$ cat config.mk
export PLATFORM = asap7
export DESIGN_NAME = aes_byte_serial_stub
export DESIGN_NICKNAME = d
export VERILOG_FILES = /design/src/rtl/aes_byte_serial_stub.sv
export SDC_FILE = /design/constraint.sdc
export NUM_CORES = 1
export LEC_CHECK = 0
export BUFFER_PORTS_ARGS = -buffer_cell BUFx4_ASAP7_75t_R
export CAP_MARGIN = 20
export CORE_MARGIN = 1
export CORE_UTILIZATION = 63
export CORNER = BC
export CTS_CLUSTER_SIZE = 12
export DETAILED_ROUTE_END_ITERATION = 7
export PLACE_DENSITY = 0.93
export SETUP_SLACK_MARGIN = 15.0
export SLEW_MARGIN = 20
export SYNTH_ARGS = -nofsm -noshare
export SYNTH_HDL_FRONTEND = slang
export SYNTH_SLANG_ARGS = --single-unit
$ cat constraint.sdc
# times in ps, capacitances in fF
create_clock -name clk -period 740 [get_ports clk]
set_input_delay 148 -clock clk [delete_from_list [all_inputs] [get_ports clk]]
set_output_delay 148 -clock clk [all_outputs]
set_load 1 [all_outputs]
$ cat src/rtl/aes_byte_serial_stub.sv
// aes_byte_serial_stub: behavioural stand-in for the byte-serial AES core.
// Captures 16 plaintext/key bytes after a start strobe, idles for LATENCY
// cycles, then pulses done_o and streams pt^key (MSB first) on ct_o.
// Optional feature: define AES_STUB_CHAIN_EN to XOR each result with the
// previous one (chain_reg), so identical requests alternate their output.
module aes_byte_serial_stub #(
  parameter int LATENCY = 20
) (
  input  logic       clk,
  input  logic       rst,
  input  logic       start_i,
  input  logic [7:0] pt_i,
  input  logic [7:0] key_i,
  output logic       done_o,
  output logic [7:0] ct_o,
  output logic       busy_o
);

  typedef enum logic [1:0] {IDLE, LOAD, WAIT, OUT} state_t;

  // WAIT counts down from LATENCY-1 so it lasts exactly LATENCY cycles.
  localparam logic [7:0] LAT_INIT = (LATENCY > 0) ? 8'(LATENCY - 1) : 8'd0;

  state_t       state;
  logic [3:0]   byte_cnt;
  logic [7:0]   lat_cnt;
  logic [127:0] pt_buf;
  logic [127:0] key_buf;
  logic [127:0] pt_nxt;
  logic [127:0] key_nxt;
  logic [127:0] res_nxt;
`ifdef AES_STUB_CHAIN_EN
  logic [127:0] chain_reg;
`endif

  // Byte idx of a 128-bit word, byte 0 being bits [127:120].
  function automatic logic [7:0] byte_sel(input logic [127:0] v, input logic [3:0] idx);
    logic [127:0] sh;
    sh = v << {idx, 3'b000};
    return sh[127:120];
  endfunction

  // Buffer contents as they will be after this edge; lets the first result
  // byte be registered on the same edge that captures the last input byte.
  always_comb begin
    pt_nxt  = pt_buf;
    key_nxt = key_buf;
    if (state == LOAD) begin
      pt_nxt  = {pt_buf[119:0], pt_i};
      key_nxt = {key_buf[119:0], key_i};
    end
`ifdef AES_STUB_CHAIN_EN
    res_nxt = pt_nxt ^ key_nxt ^ chain_reg;
`else
    res_nxt = pt_nxt ^ key_nxt;
`endif
  end

  // Protocol FSM with registered done/ct/busy outputs.
  always_ff @(posedge clk or posedge rst) begin
    if (rst) begin
      state     <= IDLE;
      byte_cnt  <= 4'd0;
      lat_cnt   <= 8'd0;
      pt_buf    <= '0;
      key_buf   <= '0;
`ifdef AES_STUB_CHAIN_EN
      chain_reg <= '0;
`endif
      done_o    <= 1'b0;
      ct_o      <= 8'h00;
      busy_o    <= 1'b0;
    end else begin
      done_o <= 1'b0;
      ct_o   <= 8'h00;
      case (state)
        IDLE: begin
          if (start_i) begin
            state    <= LOAD;
            byte_cnt <= 4'd0;
            busy_o   <= 1'b1;
          end
        end
        LOAD: begin
          pt_buf   <= pt_nxt;
          key_buf  <= key_nxt;
          byte_cnt <= byte_cnt + 4'd1;
          if (byte_cnt == 4'd15) begin
            lat_cnt  <= LAT_INIT;
            byte_cnt <= 4'd0;
            if (LATENCY > 0) begin
              state <= WAIT;
            end else begin
              state  <= OUT;
              done_o <= 1'b1;
              ct_o   <= byte_sel(res_nxt, 4'd0);
            end
          end
        end
        WAIT: begin
          if (lat_cnt == 8'd0) begin
            state    <= OUT;
            byte_cnt <= 4'd0;
            done_o   <= 1'b1;
            ct_o     <= byte_sel(res_nxt, 4'd0);
          end else begin
            lat_cnt <= lat_cnt - 8'd1;
          end
        end
        OUT: begin
          if (byte_cnt == 4'd15) begin
            state    <= IDLE;
            byte_cnt <= 4'd0;
            busy_o   <= 1'b0;
`ifdef AES_STUB_CHAIN_EN
            chain_reg <= res_nxt;
`endif
          end else begin
            byte_cnt <= byte_cnt + 4'd1;
            ct_o     <= byte_sel(res_nxt, byte_cnt + 4'd1);
          end
        end
        default: state <= IDLE;
      endcase
    end
  end

endmodule

# [Word-level counts from Yosys, hierarchy flattened]
# Cells that the tools add are included.
[classes] bitwise_logic=1 n_addsub=2 eq_ne=9 shifts=1 reduce_logical=9 n_mux=22
[op_table] cell="$mux W128" n=2
[op_table] cell="$shl A128 B7 Y128" n=1
[op_table] cell="$xor A128 B128 Y128" n=1
[op_table] cell="$mux W8" n=4
[op_table] cell="$pmux W8 S2" n=2
[op_table] cell="$mux W4" n=3
[op_table] cell="$pmux W4 S3" n=1
[op_table] cell="$logic_not A8 Y1" n=1
[op_table] cell="$mux W2" n=4
[op_table] cell="$ne A2 B2 Y1 const B" n=4
[op_table] cell="$pmux W2 S4" n=1
[op_table] cell="$sub A8 B1 Y8 const B" n=1
[op_table] cell="$reduce_and A3 Y1" n=2
[op_table] cell="$add A4 B1 Y4 const B" n=1
[op_table] cell="$eq A2 B2 Y1 const B" n=2
[op_table] cell="$eq A4 B4 Y1 const B" n=1
[op_table] cell="$mux W1" n=4
[op_table] cell="$reduce_and A4 Y1" n=1
[op_table] cell="$reduce_bool A2 Y1" n=2
[op_table] cell="$eq A2 B1 Y1 const B" n=1
[op_table] cell="$logic_not A2 Y1" n=1
[op_table] cell="$ne A2 B1 Y1 const B" n=1
[op_table] cell="$pmux W1 S2" n=1
[op_table] cell="$reduce_and A2 Y1" n=1
[op_table] cell="$reduce_or A2 Y1" n=1
[totals] wordCells=52 ff_bits=280 output_inout_bits=10 in_bits=19

# [Longest topological paths before layout]
# Gate-level depths: netlist (run 1).
[logic_depth] ltp_word=6 ltp_mapped=10 mapped_depth_nobuf=7

# [Worst setup path before layout (run 1)]
# Ideal clock, no wire load.
[synth_path] path_kind="input to register" startpoint="input key_i[6]" endpoint="register ct_o[6]" path_buffers=0 required_ps=725.3 path_slack_ps=459.2 stages=7 arrival_time_ps=266.1 setup_ps=14.7 cell_sequence="XOR2x2 OR3x1 OA21x2 AO21x1 AO21x1 AND5x1 AO211x2"
[synth_via] elab_chain_len=5
[synth_rtl] item="from (decl)" line_no="13" rtl="input logic [7:0] key_i,"
[synth_rtl] item="$mux W128" line_no="48" rtl="if (state == LOAD) begin"
[synth_rtl] item="$xor A128 B128 Y128" line_no="55" rtl="res_nxt = pt_nxt ^ key_nxt;"
[synth_rtl] item="$shl A128 B7 Y128" line_no="39" rtl="sh = v << {idx, 3'b000};"
[synth_rtl] item="$mux W8" line_no="111" rtl="if (byte_cnt == 4'd15) begin"
[synth_rtl] item="$pmux W8 S2" line_no="76" rtl="case (state)"
[synth_rtl] item="to (signal assigned)" line_no="96" rtl="ct_o <= byte_sel(res_nxt, 4'd0);"
[synth_rtl] item="to (signal assigned)" line_no="105" rtl="ct_o <= byte_sel(res_nxt, 4'd0);"
[synth_rtl] item="to (signal assigned)" line_no="120" rtl="ct_o <= byte_sel(res_nxt, byte_cnt + 4'd1);"
[synth_rtl] item="to (decl)" line_no="15" rtl="output logic [7:0] ct_o,"
# Every way passes these cells.
# A chain may end at the register's enable or synchronous reset.

# [Worst setup path in the final report (run 1)]
[layout_path] startpoint="register state[0]" endpoint="register ct_o[3]"
[layout_via] elab_chain_len=6 elab_cells_between_ends=10 classes_between="eq/ne: 3; shift: 1; mux: 5; bitwise: 1"
[layout_rtl] item="from (decl)" line_no="24" rtl="state_t state;"
[layout_rtl] item="from (signal assigned)" line_no="62" rtl="state <= IDLE;"
[layout_rtl] item="from (signal assigned)" line_no="79" rtl="state <= LOAD;"
[layout_rtl] item="from (signal assigned)" line_no="92" rtl="state <= WAIT;"
[layout_rtl] item="$eq A2 B1 Y1" line_no="48"
[layout_rtl] item="$mux W128" line_no="48"
[layout_rtl] item="$xor A128 B128 Y128" line_no="55"
[layout_rtl] item="$shl A128 B7 Y128" line_no="39"
[layout_rtl] item="$mux W8" line_no="111"
[layout_rtl] item="$pmux W8 S2 (*)" line_no="76"
# Every way passes the cells marked *; elsewhere a longest branch is shown, timed or not.

==> flow_metrics.tcl, run 1 <==
set metrics [dict create \
    outcome "finished with violations" \
    failed_checks "max-slew violations" \
    die_h_um 21.2 \
    m4_length_um 655 \
    p_leak_nw 138 \
    routed_wl_um 4450 \
    synth_area_leaders "DFFASRHQNx1, AOI21x1, AND3x1" \
    hpwl_um 2870 \
    maxCapViolations 0 \
    core_area_um2 361 \
    grt_use_total_pct 11.8 \
    wl_m2_um 1410 \
    cts_tree "built" \
    drtAntennaViolNets 0 \
    cts_setup_buffers 0 \
    vias 15631 \
    period_minus_slack_ps 420 \
    synth_comb_area_leader "compound AO/OA/AOI/OAI gates" \
    die_w_um 21.2 \
    ctsHoldBuffers 0 \
    cpMaxStageDelayCell "BUFx3" \
    fin_setup_tns_ps 0 \
    cts.clk_slew.worst_paths_ps 12 \
    hold_viol_final 0 \
    synth-simple-area-share_pct 18.3 \
    drtIter0Drc 688 \
    overflow 0 \
    synthXorXnorAreaFrac_pct 9.19 \
    gp_congestion 0.594 \
    cp_data_required_time_ps 804 \
    grt_pass1_vias 13741 \
    drive_gt1_share_pct 22.8 \
    cp_common_cell "BUFx16f" \
    synth-main-ff-cell "DFFASRHQNx1" \
    numClockSinks 280 \
    io_buffers 28 \
    cts.path.max_buffers 3 \
    yosys_warnings 1 \
    synthCells 1513 \
    slew_violations 129 \
    synth.distinct_cells 40 \
    h-tree-depth 2 \
    clock_skew_ps 4.68 \
    io_pins 29 \
    worstMarginPinSlew_ps 380 \
    std_cell_rows 70 \
    critical-path-max-stage-delay_ps 62 \
    synth-seq-cells 280 \
    rsz0062_at_grt "no" \
    yosys.area.top_type "DFFASRHQNx1" \
    antennaDiodeCount 0 \
    synth_compound_area_share_pct 21.9 \
    viasPerCell 8.19 \
    syn2layout_area_growth_pct 8.96 \
    syn_area_um2 232 \
    min_path_type "flip-flop to flip-flop" \
    critPathLaunchType "flip-flop" \
    path_class "flip-flop to flip-flop" \
    drt_first_pass_iters 4 \
    endpoint_kind "flip-flop" \
    path_cells "INVx4 > BUFx6f > BUFx16f > BUFx3 > BUFx16f > AO21x1 > OA211x2 > OA21x2 > OR4x1 > AO32x1" \
    clk_latency_ps 71 \
    avgSynthCellArea_um2 0.153 \
    initial_core_util_pct 64.2 \
    fmax_mhz 2380 \
    cp_max_fo 81 \
    slew_headroom_pct -18.7 \
    power_density_mw_per_mm2 16100 \
    m3_length_um 2300 \
    hold_ws_ps 37.0 \
    seq_area_frac_synth_pct 45.7 \
    cts.repair.resized 0 \
    max-vdd-ir-drop_mv 7.19 \
    cts-root-buf "BUFx4" \
    die_area_um2 449 \
    layout.nets 1767 \
    synth_fa_ha_area_share_pct 0 \
    drc 0 \
    fin_crit_sh_pct 56.8 \
    grt_pass1_wl_um 7140 \
    wl_per_cell_um 2.33 \
    synth_top_area_share_pct 45.7 \
    setup-violations-final 0 \
    grt_max_degree 153 \
    highest_layer "M5" \
    r2r_setup_slack_ps 320 \
    critPathArrivalTime_ps 484 \
    cts_inserted_buffers 34 \
    async_flop_share_pct 100 \
]
## flip-flops by register name (all words and copies together) (netlist names)
name      count
busy_o        1
byte_cnt      4
ct_o          8
done_o        1
key_buf     128
lat_cnt       8
pt_buf      128
state         2
## metrics by stage
step	instance area (um^2)	cells	total power (W)	util, %	setup slack (ps)
2_1_floorplan	244	1792	0.00338	-	58.0
3_3_place_gp	243	1847	0.00350	67.3	369
3_5_place_dp	244	1848	0.00354	67.4	366
4_1_cts	252	1905	0.00400	69.6	362
5_1_grt	253	1909	0.00416	70.0	314
6_report	253	1909	0.00407	70.0	320
## critical path, delay by kind of cell, from the launching register on
kind,cells,cell delay (ps)
and+or+nand+nor,1,28
DFF,1,50
AOI/OAI and AO/OA,4,90
buffers and inverters,5,161
## synth_stat cells, types with 8 or more instances
library cell,count
NOR2x1,36
AND3x1,242
OR3x1,78
BUFx3,12
INVx1,36
XNOR2x2,33
AOI21x1,225
OR2x2,8
DFFASRHQNx1,280
OA211x2,44
AND2x2,36
OA21x2,60
AO21x1,92
BUFx2,110
XOR2x2,100
NAND2x1,59
AO32x1,12
## report_power, final
group / switching (W) / total (W) / internal (W)
clock: 0.000201 / 0.000462 / 0.000261
sequential: 0.000287 / 0.00126 / 0.000969
combinational: 0.00114 / 0.00235 / 0.00120
## cell usage in the layout (no fill, tap or decap), types with 36 or more instances in the layout
| cell | count |
|---|---|
| TIEHIx1 | 280 |
| OA211x2 | 44 |
| NAND2x1 | 58 |
| AO21x1 | 92 |
| AND2x2 | 36 |
| AND3x1 | 242 |
| NOR2x1 | 36 |
| OR3x1 | 78 |
| AOI21x1 | 225 |
| OA21x2 | 60 |
| DFFASRHQNx1 | 280 |
| XOR2x2 | 100 |
## cells by family after synthesis
logic type / after synthesis
AND/OR/NAND/NOR: 478
AO/OA/AOI/OAI: 457
buffers and inverters: 164
XOR/XNOR: 133
other: 1
flip-flops: 280
## per-layer routing
layer	GRT usage, %	vias up
M1	-	5505
M2	29.2	8646
M4	2.83	87
M7	0	-
M3	24.1	1393
M5	2.01	0
M6	0	0
## final cells by class
type,count,area (um^2)
well taps,140,4.08
flip-flops and latches,280,106
clock buffers,55,7.84
repair buffers,45,5.98
multi-input cells,1068,115
clock inverters,2,0.160
tie cells,280,12.2
fillers,1540,108
inverters,39,1.81
## final timing paths
check	startpoint	endpoint	cells after the start
max	state[0]	ct_o[3]	10
min	lat_cnt[7]	lat_cnt[7]	1
max reg2reg	state[0]	ct_o[3]	10
min reg2reg	lat_cnt[7]	lat_cnt[7]	1
max in group asynchronous	rst	pt_buf[113]	3
min in group asynchronous	rst	key_buf[0]	2
No activity file was read; power rests on OpenSTA's default activity.
==> run 2, diff against run 1 <==
--- a/config.mk
+++ b/config.mk
@@ -8,11 +8,11 @@
 export BUFFER_PORTS_ARGS = -buffer_cell BUFx4_ASAP7_75t_R
 export CAP_MARGIN = 20
 export CORE_MARGIN = 1
-export CORE_UTILIZATION = 63
+export CORE_UTILIZATION = 57
 export CORNER = BC
 export CTS_CLUSTER_SIZE = 12
 export DETAILED_ROUTE_END_ITERATION = 7
-export PLACE_DENSITY = 0.93
+export PLACE_DENSITY = 0.9
 export SETUP_SLACK_MARGIN = 15.0
 export SLEW_MARGIN = 20
 export SYNTH_ARGS = -nofsm -noshare
==> constraint.sdc (replaced) <==
# times in ps, capacitances in fF
create_clock -name clk -period 340 [get_ports clk]
set_input_delay 68 -clock clk [delete_from_list [all_inputs] [get_ports clk]]
set_output_delay 68 -clock clk [all_outputs]
set_load 1 [all_outputs]
==> flow_metrics.tcl, run 2 (same netlist as run 1, synthesis figures left out) <==
set metrics [dict create \
    outcome "finished clean" \
    slew_violations 0 \
    cp_max_fo 104 \
    final_area_um2 254 \
    fmax_mhz 3310 \
    cp_top_family "compound AO/OA/AOI/OAI gates" \
    gp_congestion 0.588 \
    wl_m2_um 1410 \
    path_cells "INVx4 > BUFx6f > AO21x1 > OR2x2 > OA211x2 > AO32x1 > OR4x1 > AO32x1" \
    drc 0 \
    routed_wl_um 4540 \
    worstSetupEndpoint "ct_o[0]" \
    cts_tree "built" \
    critical-path-max-stage-delay_ps 53 \
    drive_gt1_share_pct 23.5 \
    worstMarginPinSlew_ps 191 \
    drt_first_pass_iters 4 \
    core_area_um2 402 \
    io_buffers 28 \
    drtIter0Drc 671 \
    syn2layout_area_growth_pct 9.44 \
    cts.path.max_buffers 3 \
    hold_path_startpoint "pt_i[3]" \
    rsz0062_at_grt "no" \
    cp_common_cell "AO32x1" \
    setup.worst_path.start "state[0]" \
    viasPerCell 8.05 \
    num-fill-cells 1761 \
    period_minus_slack_ps 302 \
    critPathLaunchType "flip-flop" \
    critPathArrivalTime_ps 373 \
    cts-root-buf "BUFx4" \
    reg_top3 "key_buf: 128 flops, pt_buf: 128 flops" \
    r2r_cells 8 \
    h-tree-depth 1 \
    place_area_um2 246 \
    fin_setup_tns_ps 0 \
    max-vdd-ir-drop_mv 14.7 \
    reg2reg_to "ct_o[0]" \
    cp_data_required_time_ps 411 \
    grt_pass1_wl_um 7250 \
    fin_crit_sh_pct 88.8 \
    numClockSinks 280 \
    drtAntennaViolNets 0 \
    overflow 0 \
    std_cell_rows 74 \
    m3_length_um 2330 \
    m4_length_um 702 \
    min_path_type "input port to flip-flop" \
    cts.clk_slew.worst_paths_ps 13 \
    hpwl_um 3080 \
    p_leak_nw 139 \
    clock_skew_ps 6.05 \
    antennaDiodeCount 0 \
    cts_setup_buffers 0 \
    grt_pass1_vias 13858 \
    cts_inserted_buffers 31 \
    mostFrequentLayoutCells "DFFASRHQNx1, TIEHIx1, AND3x1, AOI21x1, XOR2x2" \
    clk_latency_ps 79 \
    path_class "flip-flop to flip-flop" \
    die_area_um2 492 \
    die_w_um 22.2 \
    maxCapViolations 0 \
    power_density_mw_per_mm2 34700 \
    wl_per_cell_um 2.35 \
    initial_core_util_pct 57.7 \
    die_h_um 22.2 \
    grt_use_total_pct 11.2 \
    io_pins 29 \
    cpMaxStageDelayCell "DFFASRHQNx1" \
    r2r_setup_slack_ps 38 \
    endpoint_kind "flip-flop" \
    slew_headroom_pct 40.4 \
    setup-violations-final 0 \
    layout.nets 1787 \
    critPathBufInv 2 \
    grt_max_degree 105 \
    r2r-start "state[0]" \
    cp.depth 8 \
    hold_viol_final 0 \
    vias 15562 \
]
## run 2: cell count changes in the layout (fill, tap and decap cells not counted)
cell,delta
BUFx16f,-5
BUFx2,-4
BUFx3,+17
BUFx4,-2
BUFx6f,+10
BUFx8,+1
INVx3,-2
INVx4,-1
INVx5,+1
## run 2: power breakdown
group	internal [W]	leakage [nW]	switching (W)
combinational	0.00257	97.6	0.00255
clock	0.000549	6.30	0.000424
sequential	0.00210	34.7	0.000612
total	0.00522	139	0.00358
## run 2: worst min path at each step
| stage | endpoint | slack [ps] | depth (start not counted) |
|---|---|---|---|
| finish | pt_buf[3] | 9 | 2 |
| global route | key_buf[2] | 3 | 2 |
| CTS | key_buf[16] | 2 | 2 |
| detailed placement | lat_cnt[7] | 37 | 1 |
| global placement | lat_cnt[7] | 36 | 1 |
| floorplan | lat_cnt[7] | 35 | 1 |
## run 2: worst register-to-register path: cells and delay by family, from the launching register on
kind	cells	stage delay (ps)
compound gates	4	146
buf+inv	2	47
flops	1	53
simple gates	2	49
## run 2: timing repair
item	in CTS	in global routing
hold buffers	0	1
hold endpoints to repair	0	1
resized for setup	0	0
## run 2: final cells by class
| type | instances | area [um^2] | share of cell area, % |
|---|---|---|---|
| repair buffers | 68 | 7.39 | 2.91 |
| well taps | 148 | 4.32 | 1.70 |
| flip-flops and latches | 280 | 106 | 41.8 |
| multi-input cells | 1068 | 115 | 45.1 |
| clock buffers | 49 | 7.45 | 2.93 |
| inverters | 39 | 1.84 | 0.723 |
| tie cells | 280 | 12.2 | 4.82 |
## run 2: per-layer routing
| layer | vias to the layer above | global-route usage (%) | share of wire [%] |
|---|---|---|---|
| M1 | 5540 | - | - |
| M2 | 8577 | 27.1 | 31 |
| M3 | 1338 | 23.1 | 51 |
| M4 | 105 | 3.12 | 15 |
| M5 | 2 | 1.70 | 2.1 |
| M6 | 0 | 0 | 0.022 |
| M7 | - | 0 | 0 |
## run 2: per-stage QoR
stage,hold WS (ps),std cells,total power (W),worst slack (ps),util (%)
after floorplan,34.9,1792,0.00731,100,-
after global placement,35.8,1882,0.00770,64.0,61.2
after CTS,2.23,1931,0.00875,57.2,63.1
final,8.71,1932,0.00881,38.1,63.1
after global routing,2.59,1932,0.00904,33.7,63.1
after detailed placement,36.7,1882,0.00778,63.2,61.2
==> run 3, diff against run 2 <==
--- a/config.mk
+++ b/config.mk
@@ -7,8 +7,10 @@
 export LEC_CHECK = 0
 export BUFFER_PORTS_ARGS = -buffer_cell BUFx4_ASAP7_75t_R
 export CAP_MARGIN = 20
+export CELL_PAD_IN_SITES_DETAIL_PLACEMENT = 1
+export CELL_PAD_IN_SITES_GLOBAL_PLACEMENT = 1
 export CORE_MARGIN = 1
-export CORE_UTILIZATION = 57
+export CORE_UTILIZATION = 48
 export CORNER = BC
 export CTS_CLUSTER_SIZE = 12
 export DETAILED_ROUTE_END_ITERATION = 7
==> flow_metrics.tcl, run 3 (same netlist as run 1, synthesis figures left out) <==
set metrics [dict create \
    die_w_um 24.0 \
    worstMarginPinSlew_ps 206 \
    viasPerCell 8.00 \
    grt_max_degree 96 \
    syn2layout_area_growth_pct 10.5 \
    slew_violations 0 \
    hold_viol_final 0 \
    setup-violations-final 0 \
    overflow 0 \
    fin_setup_tns_ps 0 \
    cts.repair.resized 0 \
    path_class "flip-flop to flip-flop" \
    dpl.cell_count 1900 \
    cts_inserted_buffers 27 \
    wl_m2_um 1770 \
    grt_pass1_wl_um 7720 \
    core_area_um2 479 \
    drc 0 \
    hpwl_um 3370 \
    std_cell_rows 81 \
    fmax_mhz 3340 \
    outcome "finished clean" \
    gp_congestion 0.586 \
    fin_crit_sh_pct 88.2 \
    drtAntennaViolNets 0 \
    wl_per_cell_um 2.54 \
    power_density_mw_per_mm2 35300 \
    layout.nets 1786 \
    cp_data_required_time_ps 405 \
    cts_setup_buffers 0 \
    critPathLaunchType "flip-flop" \
    grt_pass1_vias 14157 \
    mostFrequentLayoutCells "DFFASRHQNx1, TIEHIx1, AND3x1, AOI21x1, XOR2x2" \
    rsz0062_at_grt "no" \
    vias 15431 \
    clock_skew_ps 8.41 \
    endpoint_kind "flip-flop" \
    io_buffers 28 \
    maxCapViolations 0 \
    grt_use_total_pct 10.1 \
    drt_first_pass_iters 4 \
    m3_length_um 2570 \
    critPathArrivalTime_ps 365 \
    reg_top3 "key_buf: 128 flops, pt_buf: 128 flops" \
    h-tree-depth 1 \
    antennaDiodeCount 0 \
    period_minus_slack_ps 300 \
    clk_latency_ps 76 \
    place_area_um2 247 \
    cp_max_fo 95 \
    cts.path.max_buffers 3 \
    drtIter0Drc 560 \
    ctsHoldBuffers 0 \
    die_area_um2 575 \
    cts.clk_slew.worst_paths_ps 10 \
    cts_tree "built" \
    die_h_um 24.0 \
    p_leak_nw 142 \
    min_path_type "input port to async pin" \
    m4_length_um 482 \
    routed_wl_um 4900 \
    initial_core_util_pct 48.4 \
    drive_gt1_share_pct 22.8 \
    max-vdd-ir-drop_mv 13.5 \
    highest_layer "M5" \
    slew_headroom_pct 35.5 \
    numClockSinks 280 \
    io_pins 29 \
    layout.cells.non_filler 1929 \
    cts-root-buf "BUFx8" \
    final_area_um2 256 \
]
==> run 3: worst paths after layout <==
path                                  from         end  slack, ps  cells after the start
worst min register to register  lat_cnt[7]  lat_cnt[7]         37                      1
max in group asynchronous              rst  lat_cnt[6]        199                      3
worst min-delay path                   rst  key_buf[1]         11                      2
min in group clk                   pt_i[6]   pt_buf[6]         13                      2
worst max register to register    state[0]     ct_o[4]         40                      8
worst max-delay path              state[0]     ct_o[4]         40                      8
==> run 3: layout make-up <==
type                       count  area [um^2]
fill                        3054          223
multi-input combinational   1068          115
sequential                   280          106
tie                          280         12.2
clock buffer                  27         8.22
timing repair buffer          71         7.90
tap                          162         4.72
inverter                      39         1.84
clock inverter                 2        0.758
==> run 3: worst max-delay path, stage by stage, from the launching register on <==
cell and delay, ps:
DFFASRHQNx1 50, INVx4 29, NAND2x2 21, BUFx24 30
AO21x1 39, AND2x2 18, OA222x2 22, OR3x1 24
AO32x1 22
==> run 3: report_power, final <==
group          total (W)  switching, W  leakage [nW]  internal [W]
Sequential       0.00272      0.000611          34.7       0.00211
Clock            0.00119      0.000490          8.65      0.000703
Combinational    0.00514       0.00257          98.1       0.00257
Total            0.00905       0.00367           142       0.00538
==> run 3: per-stage QoR <==
step	setup slack, ps	power, W	util (%)	hold WS, ps
floorplan	100	0.00731	-	34.9
global placement	66.3	0.00775	51.6	36.2
detailed placement	61.8	0.00784	51.6	36.6
CTS	53.4	0.00903	53.5	7.61
global route	28.2	0.00932	53.5	7.59
finish	40.3	0.00905	53.5	11.4
==> run 3: metal layers <==
layer	global-route usage [%]	vias to the layer above
M7	0	-
M6	0	0
M5	1.24	0
M4	1.82	59
M3	21.4	906
M2	24.9	8944
M1	-	5522
